$ cat config.mk
export PLATFORM = asap7
export DESIGN_NAME = ptngen_multi
export DESIGN_NICKNAME = d
export VERILOG_FILES = /design/src/rtl/ptngen_multi.sv
export SDC_FILE = /design/constraint.sdc
export NUM_CORES = 1
export LEC_CHECK = 0
export ABC_AREA = 1
export ABC_CLOCK_PERIOD_IN_PS = 650
export BUFFER_PORTS_ARGS = -buffer_cell BUFx2_ASAP7_75t_R
export CORE_AREA = 3 3 12.6 12.8
export CORNER = BC
export CTS_CLUSTER_SIZE = 12
export DETAILED_ROUTE_END_ITERATION = 12
export DIE_AREA = 0 0 15.6 15.8
export HOLD_SLACK_MARGIN = 8.0
export RECOVER_POWER = 100
export SYNTH_ARGS = -nofsm -noshare
export SYNTH_HDL_FRONTEND = slang
export SYNTH_SLANG_ARGS = --single-unit
$ cat constraint.sdc
# times in ps, capacitances in fF
create_clock -name PCK -period 650 [get_ports PCK]
set_clock_uncertainty 15 [all_clocks]
set_input_delay 130 -clock PCK [delete_from_list [all_inputs] [get_ports PCK]]
set_output_delay 130 -clock PCK [all_outputs]
set_load 1 [all_outputs]
$ cat src/rtl/ptngen_multi.sv
// ptngen_multi: video test-pattern generator driven by external HCNT/VCNT.
// Patterns: solid colour, colour bars, ramp-shaded bars and a checkerboard,
// with horizontal banding that inverts bar colours on even bands.
// The selected pattern is latched once per frame so a frame never tears.
// Optional horizontal scrolling is compiled in with macro PTNGEN_SCROLL_EN;
// without it the scroll offset is a constant zero and no register exists.
module ptngen_multi #(
    parameter int CNT_W       = 10,
    parameter int COLOR_W     = 8,
    parameter int H_BLANK     = 160,
    parameter int H_TOTAL     = 800,
    parameter int V_BLANK     = 45,
    parameter int V_TOTAL     = 525,
    parameter int V_BANDS     = 4,
    parameter int CHECK_LOG2  = 5,
    parameter int GRAD_LSB    = 2,
    parameter int SCROLL_STEP = 4
) (
    input  logic               PCK,
    input  logic               RST,
    input  logic [CNT_W-1:0]   VCNT,
    input  logic [CNT_W-1:0]   HCNT,
    input  logic [1:0]         MODE,
    input  logic [2:0]         SOLID_RGB,
    output logic [COLOR_W-1:0] VGA_R,
    output logic [COLOR_W-1:0] VGA_G,
    output logic [COLOR_W-1:0] VGA_B,
    output logic               VGA_DE,
    output logic [7:0]         FRAME_CNT
);

    localparam int XW     = CNT_W + 1;
    localparam int H_ACT  = H_TOTAL - H_BLANK;
    localparam int BAR_W  = H_ACT / 8;
    localparam int BAND_H = (V_TOTAL - V_BLANK) / V_BANDS;

    typedef enum logic [1:0] {
        PAT_SOLID = 2'd0,
        PAT_BARS  = 2'd1,
        PAT_RAMP  = 2'd2,
        PAT_CHECK = 2'd3
    } pat_e;

    pat_e               mode_q;
    logic [7:0]         frame_q;
    logic [COLOR_W-1:0] r_q, g_q, b_q, r_d, g_d, b_d;
    logic               de_q, de_d;

    logic               active_w, frame_start_w;
    logic [XW-1:0]      x_w, y_w, x_sum_w, x_eff_w, bar_full_w, band_full_w, scroll_w;
    logic [2:0]         bar_w, c3_w;
    logic               band_even_w, chk_w;
    logic [3:0]         g4_w;
    logic [COLOR_W-1:0] ramp_w;

`ifdef PTNGEN_SCROLL_EN
    logic [XW-1:0] scroll_q, scroll_d, scroll_sum_w;

    // Advance the scroll offset by one step per frame, wrapping at the active width.
    always_comb begin
        scroll_sum_w = scroll_q + XW'(SCROLL_STEP);
        scroll_d     = (scroll_sum_w >= XW'(H_ACT)) ? scroll_sum_w - XW'(H_ACT) : scroll_sum_w;
    end

    // Scroll register: cleared by reset, updated only at frame start.
    always_ff @(posedge PCK) begin
        if (RST) begin
            scroll_q <= '0;
        end else if (frame_start_w) begin
            scroll_q <= scroll_d;
        end
    end

    assign scroll_w = scroll_q;
`else
    assign scroll_w = '0;
`endif

    // Pixel coordinates, bar/band indices and per-pattern building blocks.
    always_comb begin
        active_w      = (HCNT >= CNT_W'(H_BLANK - 1)) && (HCNT < CNT_W'(H_TOTAL - 1))
                        && (VCNT >= CNT_W'(V_BLANK));
        frame_start_w = (HCNT == '0) && (VCNT == '0);
        x_w           = {1'b0, HCNT} - XW'(H_BLANK - 1);
        y_w           = {1'b0, VCNT} - XW'(V_BLANK);
        x_sum_w       = x_w + scroll_w;
        x_eff_w       = (x_sum_w >= XW'(H_ACT)) ? x_sum_w - XW'(H_ACT) : x_sum_w;
        bar_full_w    = x_eff_w / XW'(BAR_W);
        // A leftover partial bar at the right edge stays in bar 7 rather than wrapping.
        bar_w         = (bar_full_w > XW'(7)) ? 3'd7 : bar_full_w[2:0];
        band_full_w   = y_w / XW'(BAND_H);
        band_even_w   = ((band_full_w % XW'(2)) == '0);
        c3_w          = band_even_w ? ~bar_w : bar_w;
        g4_w          = x_eff_w[GRAD_LSB+3:GRAD_LSB];
        ramp_w        = {(COLOR_W/4){g4_w}};
        chk_w         = x_eff_w[CHECK_LOG2] ^ y_w[CHECK_LOG2];
    end

    // Select the colour for the current pixel; blanking forces black and DE low.
    always_comb begin
        r_d  = '0;
        g_d  = '0;
        b_d  = '0;
        de_d = 1'b0;
        if (active_w) begin
            de_d = 1'b1;
            unique case (mode_q)
                PAT_SOLID: begin
                    r_d = {COLOR_W{SOLID_RGB[2]}};
                    g_d = {COLOR_W{SOLID_RGB[1]}};
                    b_d = {COLOR_W{SOLID_RGB[0]}};
                end
                PAT_BARS: begin
                    r_d = {COLOR_W{c3_w[2]}};
                    g_d = {COLOR_W{c3_w[1]}};
                    b_d = {COLOR_W{c3_w[0]}};
                end
                PAT_RAMP: begin
                    r_d = c3_w[2] ? ramp_w : '0;
                    g_d = c3_w[1] ? ramp_w : '0;
                    b_d = c3_w[0] ? ramp_w : '0;
                end
                PAT_CHECK: begin
                    r_d = {COLOR_W{chk_w}};
                    g_d = {COLOR_W{chk_w}};
                    b_d = {COLOR_W{chk_w}};
                end
            endcase
        end
    end

    // Registered outputs plus per-frame mode latch and frame counter; reset wins.
    always_ff @(posedge PCK) begin
        if (RST) begin
            r_q     <= '0;
            g_q     <= '0;
            b_q     <= '0;
            de_q    <= 1'b0;
            mode_q  <= PAT_BARS;
            frame_q <= '0;
        end else begin
            r_q  <= r_d;
            g_q  <= g_d;
            b_q  <= b_d;
            de_q <= de_d;
            if (frame_start_w) begin
                mode_q  <= pat_e'(MODE);
                frame_q <= frame_q + 8'd1;
            end
        end
    end

    assign VGA_R     = r_q;
    assign VGA_G     = g_q;
    assign VGA_B     = b_q;
    assign VGA_DE    = de_q;
    assign FRAME_CNT = frame_q;

endmodule
$ cat asap7_excerpts/config.mk
# Some lines of asap7/config.mk
# A value set with ?= is a default, which the design's own settings replace.
export DONT_USE_CELLS          = *x1p*_ASAP7* *xp*_ASAP7*
export DONT_USE_CELLS          += SDF* ICG*
export IO_PLACER_H             ?= M4
export IO_PLACER_V             ?= M5
export PLACE_DENSITY ?= 0.60
export MIN_ROUTING_LAYER       ?= M2
export MIN_CLK_ROUTING_LAYER   ?= M4
export MAX_ROUTING_LAYER       ?= M7
$ cat asap7_excerpts/tech.lef
# Some lines of asap7/lef/asap7_tech_1x_201209.lef
LAYER M1
  TYPE ROUTING ;
  DIRECTION VERTICAL ;
  PITCH 0.036 ;
  WIDTH 0.018 ;
END M1
LAYER M2
  TYPE ROUTING ;
  DIRECTION HORIZONTAL ;
  WIDTH 0.018 ;
  PITCH 0.045 0.036 ;
END M2
LAYER M3
  TYPE ROUTING ;
  DIRECTION VERTICAL ;
  PITCH 0.036 ;
  WIDTH 0.018 ;
END M3
LAYER M4
  TYPE ROUTING ;
  DIRECTION HORIZONTAL ;
  PITCH 0.048 ;
  WIDTH 0.024 ;
END M4
LAYER M5
  TYPE ROUTING ;
  DIRECTION VERTICAL ;
  PITCH 0.048 ;
  WIDTH 0.024 ;
END M5
LAYER M6
  TYPE ROUTING ;
  DIRECTION HORIZONTAL ;
  PITCH 0.064 ;
  WIDTH 0.032 ;
END M6
LAYER M7
  TYPE ROUTING ;
  DIRECTION VERTICAL ;
  PITCH 0.064 ;
  WIDTH 0.032 ;
  TYPE ROUTING ;
  DIRECTION VERTICAL ;
END M7
# Some lines of asap7/lef/asap7sc7p5t_28_R_1x_220121a.lef
SITE asap7sc7p5t
  CLASS CORE ;
  SIZE 0.054 BY 0.270 ;
END asap7sc7p5t
$ cat asap7_excerpts/setRC.tcl
# Some lines of asap7/setRC.tcl
# Resistance in kohm and capacitance in fF, per um of wire. Final timing uses extracted values instead.
set_layer_rc -layer M2 -resistance 4.62311E-02 -capacitance 1.84542E-01
set_layer_rc -layer M3 -resistance 3.63251E-02 -capacitance 1.53955E-01
set_layer_rc -layer M4 -resistance 2.03083E-02 -capacitance 1.89434E-01
set_layer_rc -layer M5 -resistance 1.93005E-02 -capacitance 1.71593E-01
set_layer_rc -layer M6 -resistance 1.18619E-02 -capacitance 1.76146E-01
set_layer_rc -layer M7 -resistance 1.25311E-02 -capacitance 1.47030E-01
set_wire_rc -signal -resistance 3.23151E-02 -capacitance 1.73323E-01
set_wire_rc -clock -resistance 5.13971E-02 -capacitance 1.44549E-01
$ cat asap7_excerpts/cells.lib
/* Excerpt of the cell library that the flow read, with its values unchanged. It holds, for a
   selection of cell families, the type with the most instances after synthesis (run 1). It also
   covers part of the worst setup path after synthesis (run 1). Some of that path's arcs have their
   delay table, in full. Units and nominal conditions, the same in each file, are given once. Other
   cells, attributes and tables are omitted. */
/* asap7/lib/NLDM/asap7sc7p5t_AO_RVT_FF_nldm_211120.lib.gz */
library (asap7sc7p5t_AO_RVT_FF_nldm_211120) {
  delay_model : table_lookup;
  capacitive_load_unit (1,ff);
  leakage_power_unit : "1pW";
  time_unit : "1ps";
  voltage_unit : "1V";
  nom_temperature : 0;
  nom_voltage : 0.77;
  operating_conditions (PVT_0P77V_0C) {
    process : 1;
    temperature : 0;
    voltage : 0.77;
  }
  lu_table_template (delay_template_7x7_x1) {
    variable_1 : input_net_transition;
    variable_2 : total_output_net_capacitance;
  }
  cell (AOI21x1_ASAP7_75t_R) {
    area : 0.11664;
    leakage_power () {
      value : 80.7926;
    }
    pin (Y) {
      direction : output;
      function : "(!A1 * !B) + (!A2 * !B)";
      max_capacitance : 23.04;
      timing () {
        related_pin : "A1";
        timing_sense : negative_unate;
        timing_type : combinational;
        cell_fall (delay_template_7x7_x1) {
          index_1 ("5, 10, 20, 40, 80, 160, 320");
          index_2 ("0.36, 0.72, 1.44, 2.88, 5.76, 11.52, 23.04");
          values ( \
            "5.51302, 6.27538, 7.81533, 10.717, 16.4825, 28.006, 50.8797", \
            "6.77372, 7.69023, 9.24866, 12.1756, 17.986, 29.4438, 52.3248", \
            "8.44254, 9.59539, 11.6772, 15.1407, 21.0177, 32.4802, 55.4342", \
            "10.4824, 11.9973, 14.7353, 19.315, 26.7816, 38.7361, 61.7303", \
            "13.1093, 15.0136, 18.5546, 24.4104, 34.1951, 49.7309, 74.2689", \
            "16.2209, 18.8144, 23.2146, 30.9291, 43.7946, 63.9627, 95.6894", \
            "19.7663, 23.1971, 29.0165, 39.1292, 55.4806, 82.2676, 123.431" \
          );
        }
      }
    }
    pin (A1) {
      direction : input;
      capacitance : 1.23979;
    }
    pin (A2) {
      direction : input;
      capacitance : 1.08977;
    }
    pin (B) {
      direction : input;
      capacitance : 1.24162;
    }
  }
}
/* asap7/lib/NLDM/asap7sc7p5t_INVBUF_RVT_FF_nldm_220122.lib.gz */
library (asap7sc7p5t_INVBUF_RVT_FF_nldm_211120) {
  cell (INVx1_ASAP7_75t_R) {
    area : 0.04374;
    leakage_power () {
      value : 32.6162;
    }
    pin (Y) {
      direction : output;
      function : "!A";
      max_capacitance : 46.08;
    }
    pin (A) {
      direction : input;
      capacitance : 0.683716;
    }
  }
}
/* asap7/lib/NLDM/asap7sc7p5t_OA_RVT_FF_nldm_211120.lib.gz */
library (asap7sc7p5t_OA_RVT_FF_nldm_211120) {
  lu_table_template (delay_template_7x7_x1) {
    variable_1 : input_net_transition;
    variable_2 : total_output_net_capacitance;
  }
  cell (OAI21x1_ASAP7_75t_R) {
    area : 0.11664;
    pin (Y) {
      direction : output;
      function : "(!A1 * !A2) + (!B)";
      max_capacitance : 46.08;
      timing () {
        related_pin : "A2";
        timing_sense : negative_unate;
        timing_type : combinational;
        cell_fall (delay_template_7x7_x1) {
          index_1 ("5, 10, 20, 40, 80, 160, 320");
          index_2 ("0.72, 1.44, 2.88, 5.76, 11.52, 23.04, 46.08");
          values ( \
            "6.1407, 7.62529, 10.5357, 16.291, 27.7669, 50.6991, 96.5487", \
            "7.03989, 8.62288, 11.5487, 17.3292, 28.7951, 51.7664, 97.5718", \
            "8.36556, 10.1542, 13.3661, 19.3591, 30.8321, 53.7934, 99.5353", \
            "10.1684, 12.3779, 16.1787, 22.8269, 34.9538, 57.8568, 103.512", \
            "12.2802, 15.118, 19.957, 28.0669, 41.8763, 65.9036, 111.606", \
            "14.4928, 18.3007, 24.6923, 35.2034, 52.0272, 79.6169, 127.832", \
            "16.2646, 21.3055, 29.7408, 43.5864, 65.4117, 99.0525, 155.253" \
          );
        }
      }
    }
    pin (A1) {
      direction : input;
      capacitance : 1.23921;
    }
    pin (A2) {
      direction : input;
      capacitance : 1.07892;
    }
    pin (B) {
      direction : input;
      capacitance : 1.37889;
    }
  }
}
/* asap7/lib/NLDM/asap7sc7p5t_SIMPLE_RVT_FF_nldm_211120.lib.gz */
library (asap7sc7p5t_SIMPLE_RVT_FF_nldm_250407) {
  cell (NAND2x1_ASAP7_75t_R) {
    area : 0.08748;
    cell_leakage_power : 73.0228;
    leakage_power () {
      value : 73.0228;
    }
    pin (Y) {
      direction : output;
      function : "(!A) + (!B)";
      max_capacitance : 46.08;
    }
    pin (A) {
      direction : input;
      capacitance : 1.07898;
    }
    pin (B) {
      direction : input;
      capacitance : 1.08055;
    }
  }
  cell (NOR2x1_ASAP7_75t_R) {
    area : 0.08748;
    cell_leakage_power : 45.8729;
    leakage_power () {
      value : 45.8729;
    }
    pin (Y) {
      direction : output;
      function : "(!A * !B)";
      max_capacitance : 46.08;
    }
    pin (A) {
      direction : input;
      capacitance : 1.08944;
    }
    pin (B) {
      direction : input;
      capacitance : 1.10419;
    }
  }
}
/* asap7/lib/NLDM/asap7sc7p5t_SEQ_RVT_FF_nldm_220123.lib */
library (asap7sc7p5t_SEQ_RVT_FF_nldm_220123) {
  cell (DFFHQNx1_ASAP7_75t_R) {
    area : 0.2916;
    leakage_power () {
      value : 150.698;
    }
    pin (QN) {
      direction : output;
      function : "IQN";
      max_capacitance : 46.08;
    }
    pin (CLK) {
      direction : input;
      capacitance : 0.52201;
    }
    pin (D) {
      direction : input;
      capacitance : 0.62135;
    }
    ff (IQN,IQNN) {
      clocked_on : "CLK";
      next_state : "!D";
    }
  }
}
; Use of the excerpt's cells after synthesis (run 1)
[synth_cells_by_type]
columns = cell, count, total_area_um2
row1 = INVx1, 52, 2.274
row2 = AOI21x1, 43, 5.016
row3 = NOR2x1, 27, 2.362
row4 = NAND2x1, 25, 2.187
row5 = DFFHQNx1, 23, 6.707
row6 = OAI21x1, 19, 2.216
row7 = other types (21), 99, 10.585
row8 = all cells, 288, 31.347

; Worst setup path after synthesis (run 1), arc by arc
; OpenSTA, ideal clock, no wires.
[synth_launch]
kind = input port to flip-flop
input_arrival_ps = 130.0
[synth_arcs]
columns = cell, arc, edges, in_slew_ps, load_cap_fF, arc_delay_ps
row1 = NOR2x1, A to Y, fall to rise, 0.0, 2.18, 9.4
row2 = OAI21x1, A2 to Y, rise to fall, 15.6, 4.80, 16.5
row3 = OR2x2, B to Y, fall to fall, 26.2, 2.22, 23.5
row4 = NAND2x2, B to Y, fall to rise, 10.4, 6.38, 15.0
row5 = NOR2x2, B to Y, rise to fall, 26.0, 3.01, 12.7
row6 = NAND3x1, C to Y, fall to rise, 14.2, 2.45, 18.8
row7 = AOI21x1, A1 to Y, rise to fall, 25.3, 2.65, 15.6
row8 = XOR2x2, A to Y, fall to rise, 20.2, 1.67, 28.0
row9 = NOR2x1, B to Y, rise to fall, 9.8, 1.08, 8.0
row10 = OAI21x1, A2 to Y, fall to rise, 12.2, 1.38, 11.0
row11 = OAI21x1, B to Y, rise to fall, 15.4, 2.99, 14.1
row12 = XOR2x2, A to Y, fall to rise, 19.1, 5.44, 33.9
row13 = AOI21x1, A2 to Y, rise to fall, 20.6, 4.96, 17.7
row14 = AOI21x1, A1 to Y, fall to rise, 29.8, 0.62, 10.2
[synth_path_end]
arrival_ps = 364.6
required_ps = 620.2
setup_slack_ps = 255.7

==> results of run 1 <==
==> report_power, final <==
group	total [µW]	leakage [µW]	internal, µW	switching (µW)
logic	87.8	0.0184	36.0	51.8
clock network	32.8	0.000359	16.7	16.1
registers	64.1	0.00371	62.6	1.47
total	185	0.0225	115	69.3
==> worst register-to-register path, stage delays in order, from the launching register on <==
cell and delay [ps]:
DFFHQNx1 48, NOR2x1 18, AND5x1 35, INVx1 8, OR4x1 33, AOI21x1 11
OA21x2 16
==> flip-flops by register name (all words and copies together), names as in the netlist <==
register,cells
VGA_B,4
VGA_R,4
FRAME_CNT,8
VGA_DE,1
mode_q,2
VGA_G,4
==> through the flow <==
stage	utilization	total power (µW)
global placement	0.405	156
global route	0.408	193
finish	0.408	185
CTS	0.410	188
floorplan	-	138
detailed placement	0.405	156
==> worst paths after layout <==
check                              end                      start
min reg2reg  FRAME_CNT[5]$_SDFFE_PP0P_  FRAME_CNT[5]$_SDFFE_PP0P_
min          FRAME_CNT[5]$_SDFFE_PP0P_  FRAME_CNT[5]$_SDFFE_PP0P_
max reg2reg  FRAME_CNT[7]$_SDFFE_PP0P_  FRAME_CNT[1]$_SDFFE_PP0P_
max                VGA_G[4]$_SDFF_PP0_                    VCNT[4]
==> synth_stat cells <==
cell type  number
INVx1          52
AOI21x1        43
NOR2x1         27
NAND2x1        25
DFFHQNx1       23
OAI21x1        19
AND2x2         15
BUFx2          13
AO21x1         11
AND3x1          9
XOR2x2          9
OA21x2          8
NAND2x2         5
AOI211x1        4
INVx2           4
NAND3x1         3
OR2x2           3
OR4x1           3
OR5x1           3
NOR2x2          2
AND2x4          1
AND4x1          1
AND5x1          1
BUFx6f          1
NOR3x1          1
OA211x2         1
XOR2x1          1
==> cell families (layout without fill, tap and decap cells) <==
group                  after synthesis  count (layout)  share of synthesized area
AND/OR/NAND/NOR                     99              99                      0.306
AO/OA/AOI/OAI                       86              86                      0.313
XOR/XNOR                            10              10                     0.0516
buffers and inverters               70             119                      0.115
flip-flops                          23              23                      0.214
==> metal layers <==
metal  GRT usage  vias to the layer above  wire length [µm]  share of wire
M2        0.0684                     1211               261           0.38
M7             0                        -                 0              0
M6             0                        0                 0              0
M5        0.0164                        0                50          0.072
M3        0.0630                       84               306           0.44
M1             -                     1014                 -              -
M4        0.0197                       32                74           0.11
==> cell type report <==
type / count / area (µm²)
fill: 475 / 53.5
multi-input combinational: 195 / 20.9
sequential: 23 / 6.71
timing repair buffer: 59 / 4.30
inverter: 56 / 2.49
tap: 70 / 2.04
clock buffer: 4 / 0.452
==> flow_metrics.py, run 1 <==
metrics = {
    "outcome": {
        "status": "finished, final reports clean",
    },
    "placed_design": {
        "gp_congestion": 0.514,
        "dp_cells": 403,
        "post-place-ws_ps": 225,
        "dpl-instance-area_um2": 36.6,
        "port_buffers": 59,
        "hpwlAfterDp_um": 652,
    },
    "flow_run": {
        "drv_cap": 0,
    },
    "synthesis": {
        "yosysUniqueCellTypes": 27,
        "synth_area_leaders": "DFFHQNx1 (21%), AOI21x1 (16%), NOR2x1 (7.5%)",
        "yosys_warnings": 1,
        "syn_area_um2": 31.3,
        "yosysTopAreaCell": "DFFHQNx1",
        "syn_nets": 315,
        "postSynthAreaPerCell_um2": 0.109,
        "synth_cells": 288,
        "yosysSeqAreaShare": 0.214,
        "synth_top_cell_area_share": 0.214,
        "ys_seq_elements": 23,
    },
    "sta": {
        "fmax_ghz": 2.48,
        "fin_ws_ps": 247,
        "period_minus_slack_ps": 403,
        "max-slew-margin-rel": 0.680,
        "hold_viol": 0,
        "setup_violations": 0,
        "fin_tns_setup_ps": 0,
        "rsz0062_at_grt": "false",
        "drv_slew": 0,
        "fin_hold_ws_ps": 22.1,
        "tightest_slew_ps": 102,
        "period_share": 0.620,
    },
    "critical_path": {
        "rrSetupSlack_ps": 462,
        "crit_family": "simple AND/OR/NAND/NOR gates",
        "path_buf_inv": 2,
        "crit_required_ps": 658,
        "r2r_cells": 6,
        "crit_chain": "BUFx2 -> INVx1 -> OAI21x1 -> OR2x2 -> NAND2x1 -> NOR2x2 -> NAND3x1 -> AOI21x1 -> XOR2x2 -> NOR2x1 -> OAI21x1 -> OAI21x1 -> XOR2x2 -> AOI21x1 -> AOI21x1",
        "cp.depth": 15,
        "arrival_ps": 411,
        "worstSetupPathType": "primary input to flop",
        "start_kind": "primary input",
        "crit_fanout": 5,
        "crit_slowest_cell": "XOR2x2",
        "critical-path-max-stage-delay_ps": 35,
        "end_kind": "flop",
    },
    "cts": {
        "cts_buffer_depth": 2,
        "clockRootBuffer": "BUFx2",
        "clkTransAtPathRegs_ps": 27,
        "postCtsSetupBuffers": 0,
        "clk_latency_ps": 35,
        "cts_buffers": 3,
        "cts_tree": "built",
        "cts_max_level": 1,
        "cts-resized-gates": 0,
        "ctsHoldBuffers": 0,
        "cts_sinks": 23,
    },
    "die": {
        "die_w_um": 15.6,
        "coreArea_um2": 90.3,
        "row_count": 35,
        "die_h_um": 15.8,
        "dieArea_um2": 246,
        "start_util": 0.347,
        "num_io_pins": 60,
    },
    "global_route": {
        "first_global_vias": 2166,
        "overflow": 0,
        "grt_pass1_wl_mm": 1.08,
        "grt_start_max_net_pins": 14,
        "grtUsageTotal": 0.0341,
    },
    "layout": {
        "num_antenna_cells": 0,
        "final_cell_mix": "BUFx2 (62), INVx1 (53), AOI21x1 (43), NOR2x1 (28), NAND2x1 (27)",
        "drive_gt1_frac": 0.318,
        "syn_to_final_growth_pct": 17.6,
        "nets": 365,
        "finalNonFillerCells": 407,
        "final_common_cell": "BUFx2",
        "finish.instance_area_um2": 36.9,
    },
    "routing": {
        "route.detailed.drc": 0,
        "via_count": 2341,
        "drtIter0Drc": 46,
        "drt_pass1_iterations": 4,
        "ant_nets": 0,
        "wl_um": 693,
        "vias_per_cell": 5.75,
        "wl_per_cell_um": 1.70,
    },
    "min_path": {
        "hold_path.class": "flop to flop",
        "whs_path_depth": 1,
    },
    "power": {
        "irDropWorstVdd_v": 0.00146,
        "pwr_density_cell_nw_per_um2": 5010,
        "p_leak_uw": 0.0225,
    },
}
No activity file was read; power rests on OpenSTA's default activity.
==> inputs of run 2 (changes only) <==
- ABC_CLOCK_PERIOD_IN_PS: 650 -> 340
- clock period: 650 -> 340 ps (I/O delays scaled with it)
==> flow_metrics.py, run 2 (synthesis gave the netlist of run 1 again) <==
metrics = {
    "outcome": {
        "status": "finished, final reports clean",
    },
    "sta": {
        "rsz0062_at_grt": "false",
        "tightest_slew_ps": 103,
        "period_share": 0.949,
        "fmax_ghz": 3.10,
        "period_minus_slack_ps": 323,
        "setup_violations": 0,
        "hold_viol": 0,
        "drv_slew": 0,
        "max-slew-margin-rel": 0.678,
    },
    "layout": {
        "num_antenna_cells": 0,
        "drive_gt1_frac": 0.393,
        "fin_util": 0.445,
        "multiInputGateArea_um2": 21.0,
        "nets": 402,
        "final_cell_mix": "BUFx2 (65), INVx1 (52), AOI21x1 (43), BUFx3 (32), NOR2x1 (27)",
        "seqCellArea_um2": 6.71,
        "fill_cells": 496,
        "finalNonFillerCells": 444,
        "syn_to_final_growth_pct": 28.3,
        "final_common_cell": "BUFx2",
        "largest_register_ffs": 8,
    },
    "placed_design": {
        "gp_congestion": 0.512,
        "port_buffers": 59,
        "hpwlAfterDp_um": 671,
        "dp_cells": 440,
    },
    "cts": {
        "cts_buffers": 3,
        "cts-resized-gates": 0,
        "clockRootBuffer": "BUFx2",
        "cts_buffer_depth": 2,
        "postCtsSetupBuffers": 0,
        "ctsHoldBuffers": 0,
        "cts_tree": "built",
        "cts_sinks": 23,
        "clkTransAtPathRegs_ps": 28,
        "clk_latency_ps": 35,
        "cts_max_level": 1,
    },
    "routing": {
        "routed-wl-m4_um": 68,
        "route.detailed.drc": 0,
        "top_layer_used": "M5",
        "drt_pass1_iterations": 4,
        "vias_per_cell": 5.61,
        "wl_per_cell_um": 1.60,
        "via_count": 2492,
        "ant_nets": 0,
        "wl_m3_um": 326,
        "wl_m2_um": 272,
        "drtIter0Drc": 39,
        "wl_um": 710,
    },
    "power": {
        "p_total_uw": 369,
        "pwr_density_cell_nw_per_um2": 9180,
        "p_leak_uw": 0.0254,
        "irDropWorstVdd_v": 0.00282,
    },
    "flow_run": {
        "drv_cap": 0,
    },
    "die": {
        "die_w_um": 15.6,
        "row_count": 35,
        "die_h_um": 15.8,
        "start_util": 0.347,
        "dieArea_um2": 246,
        "num_io_pins": 60,
        "coreArea_um2": 90.3,
    },
    "min_path": {
        "hold_path.class": "flop to flop",
    },
    "global_route": {
        "grt_pass1_wl_mm": 1.13,
        "overflow": 0,
        "grtUsageTotal": 0.0350,
        "first_global_vias": 2391,
        "grt_start_max_net_pins": 13,
    },
    "critical_path": {
        "end_kind": "flop",
        "start_kind": "primary input",
        "worstSetupPathType": "primary input to flop",
        "crit_fanout": 4,
        "crit_required_ps": 348,
        "arrival_ps": 331,
    },
}
==> run 2: changes by cell type in the layout (fill, tap and decap cells not counted) <==
cell,before,now
BUFx12,1,0
BUFx2,62,65
INVx2,3,4
INVx1,53,52
NAND2x2,3,4
NOR2x1,28,27
BUFx6f,0,3
BUFx3,0,32
NOR2x2,1,2
NAND2x1,27,26
==> run 2: per-stage QoR <==
step	TNS, ps	hold slack, ps	setup WS (ps)	instance area, µm²
after global routing	0	23.4	9.19	40.2
after global placement	-72.1	21.0	-7.45	40.0
after floorplan	0	20.1	7.67	31.3
after detailed placement	-96.1	21.2	-8.55	40.0
after CTS	0	22.1	26.8	40.3
final	0	22.2	17.5	40.2
==> run 2: worst max-delay path: stages <==
cell and delay, ps:
BUFx2 12, NOR2x1 12, OAI21x1 21, NAND2x2 14, NAND2x1 26, NOR2x2 15
NAND3x1 20, AOI21x1 15, XOR2x2 28, NOR2x1 8, OAI21x1 11, OAI21x1 15
XOR2x2 30, BUFx6f 14, AOI21x1 8, AOI21x1 10
==> run 2: final timing paths <==
| kind | startpoint | endpoint | depth (start not counted) | slack [ps] |
|---|---|---|---|---|
| worst max-delay path | VCNT[1] | VGA_G[4]$_SDFF_PP0_ | 16 | 17 |
| worst min-delay path | FRAME_CNT[5]$_SDFFE_PP0P_ | FRAME_CNT[5]$_SDFFE_PP0P_ | 1 | 22 |
| worst max register to register | FRAME_CNT[1]$_SDFFE_PP0P_ | FRAME_CNT[7]$_SDFFE_PP0P_ | 6 | 152 |
| worst min register to register | FRAME_CNT[5]$_SDFFE_PP0P_ | FRAME_CNT[5]$_SDFFE_PP0P_ | 1 | 22 |
==> run 2: report_power, final <==
group | internal, µW | switching, µW
clock network | 15.8 | 30.5
logic | 94.3 | 106
registers | 120 | 2.84
total | 230 | 139
==> run 2: metal layers <==
layer / vias to the layer above / track usage
M6: 0 / 0
M1: 1088 / -
M5: 0 / 0.0143
M3: 99 / 0.0688
M7: - / 0
M4: 34 / 0.0156
M2: 1271 / 0.0720
==> run 2: final cells by class <==
type                       instances  share of cell area
multi-input combinational        195               0.522
tap                               70              0.0508
timing repair buffer              96               0.191
inverter                          56              0.0624
clock buffer                       4             0.00725
sequential                        23               0.167
==> inputs of run 3 (changes only) <==
- ABC_CLOCK_PERIOD_IN_PS: 340 -> 380
- BUFFER_PORTS_ARGS: -buffer_cell BUFx2_ASAP7_75t_R -> not set
- DONT_BUFFER_PORTS: not set -> 1
- clock period: 340 -> 380 ps (I/O delays scaled with it)
==> flow_metrics.py, run 3 (synthesis gave the netlist of run 1 again) <==
metrics = {
    "die": {
        "coreArea_um2": 90.3,
        "die_w_um": 15.6,
        "dieArea_um2": 246,
        "die_h_um": 15.8,
        "num_io_pins": 60,
        "start_util": 0.347,
        "row_count": 35,
    },
    "sta": {
        "rsz0062_at_grt": "false",
        "max-slew-margin-rel": 0.687,
        "drv_slew": 0,
        "setup_violations": 0,
        "period_minus_slack_ps": 330,
        "tightest_slew_ps": 100,
        "fmax_ghz": 3.03,
        "period_share": 0.868,
        "fin_ws_ps": 50.3,
        "hold_viol": 0,
        "fin_tns_setup_ps": 0,
    },
    "routing": {
        "wl_m2_um": 243,
        "route.detailed.drc": 0,
        "wl_m3_um": 278,
        "drtIter0Drc": 19,
        "vias_per_cell": 5.98,
        "wl_um": 651,
        "via_count": 2082,
        "wl_per_cell_um": 1.87,
        "routed-wl-m4_um": 50,
        "drt_pass1_iterations": 4,
        "ant_nets": 0,
    },
    "global_route": {
        "grt_pass1_wl_mm": 1.02,
        "first_global_vias": 2020,
        "grtUsageTotal": 0.0322,
        "overflow": 0,
        "grtUsagem4": 0.0129,
        "grtUsagem3": 0.0577,
        "grt_use_m2": 0.0652,
        "grt_start_max_net_pins": 13,
        "grt-busiest-layer": "M2",
    },
    "placed_design": {
        "port_buffers": 0,
        "post-place-ws_ps": 26.1,
        "gp_congestion": 0.515,
        "hpwlAfterDp_um": 604,
        "dp_cells": 344,
    },
    "flow_run": {
        "drv_cap": 0,
    },
    "cts": {
        "cts_sinks": 23,
        "clkTransAtPathRegs_ps": 27,
        "cts-resized-gates": 0,
        "postCtsSetupBuffers": 0,
        "ctsHoldBuffers": 0,
        "cts_max_level": 1,
        "cts_tree": "built",
        "clk_latency_ps": 34,
        "cts_buffer_depth": 2,
        "clockRootBuffer": "BUFx2",
        "cts_buffers": 3,
    },
    "critical_path": {
        "path_buf_inv": 0,
        "crit_family": "simple AND/OR/NAND/NOR gates",
        "end_kind": "flop",
        "crit_fanout": 5,
        "start_kind": "primary input",
        "arrival_ps": 337,
        "worstSetupPathType": "primary input to flop",
        "crit_chain": "NOR2x1 -> OAI21x1 -> NAND2x2 -> NAND2x1 -> NOR2x2 -> NAND3x1 -> AOI21x1 -> XOR2x2 -> NOR2x1 -> OAI21x1 -> OAI21x1 -> XOR2x2 -> AOI21x1 -> AOI21x1",
        "crit_required_ps": 387,
        "crit_slowest_cell": "XOR2x2",
        "critical-path-max-stage-delay_ps": 35,
    },
    "layout": {
        "fin_util": 0.359,
        "num_antenna_cells": 0,
        "multiInputGateArea_um2": 20.9,
        "nets": 306,
        "final_cell_mix": "INVx1 (52), AOI21x1 (43), NOR2x1 (28), NAND2x1 (26), DFFHQNx1 (23)",
        "largest_register_ffs": 8,
        "drive_gt1_frac": 0.180,
        "fill_cells": 496,
        "seqCellArea_um2": 6.71,
        "final_common_cell": "INVx1",
        "syn_to_final_growth_pct": 3.58,
        "finalNonFillerCells": 348,
    },
    "outcome": {
        "status": "finished, final reports clean",
    },
    "min_path": {
        "hold_path.class": "flop to flop",
    },
    "power": {
        "p_leak_uw": 0.0194,
        "pwr_density_cell_nw_per_um2": 8260,
        "irDropWorstVdd_v": 0.00242,
    },
}
[run 3: worst reg2reg max path: stages, from the launching register on]
cell and delay [ps]:
DFFHQNx1 48, NOR2x1 18, AND5x1 35, INVx1 8, OR4x1 33, AOI21x1 11
OA21x2 16
[run 3: cell type report]
| class | instances | area share |
|---|---|---|
| tap | 70 | 0.0629 |
| multi-input combinational | 195 | 0.644 |
| sequential | 23 | 0.207 |
| inverter | 56 | 0.0772 |
| clock buffer | 4 | 0.00898 |
[run 3: through the flow]
stage                     hold WS [ps]  instance area [µm²]  total power (µW)
final                             22.1                 32.5               268
after floorplan                   20.1                 31.3               235
after global routing              24.2                 32.5               281
after CTS                         22.1                 32.6               273
after detailed placement          21.3                 32.3               235
after global placement            20.8                 32.3               234
[run 3: path summary, 6_finish.rpt]
path | slack (ps) | start | to | cells past startpoint
setup / recovery | 50 | VCNT[1] | VGA_G[3]$_SDFF_PP0_ | 14
setup reg to reg | 191 | FRAME_CNT[1]$_SDFFE_PP0P_ | FRAME_CNT[7]$_SDFFE_PP0P_ | 6
hold / removal | 22 | FRAME_CNT[5]$_SDFFE_PP0P_ | FRAME_CNT[5]$_SDFFE_PP0P_ | 1
hold reg to reg | 22 | FRAME_CNT[5]$_SDFFE_PP0P_ | FRAME_CNT[5]$_SDFFE_PP0P_ | 1
[run 3: power by group]
group          internal (µW)  switching, µW  leakage (µW)  total [µW]
combinational           42.4           76.2        0.0155         119
sequential               107           2.57       0.00371         110
clock                   14.1           26.0      0.000174        40.1
[run 3: per-layer routing]
layer	up-vias	share of wire
M1	896	-
M2	1062	0.37
M3	82	0.43
M4	42	0.077
M5	0	0.12
M6	0	0
M7	-	0
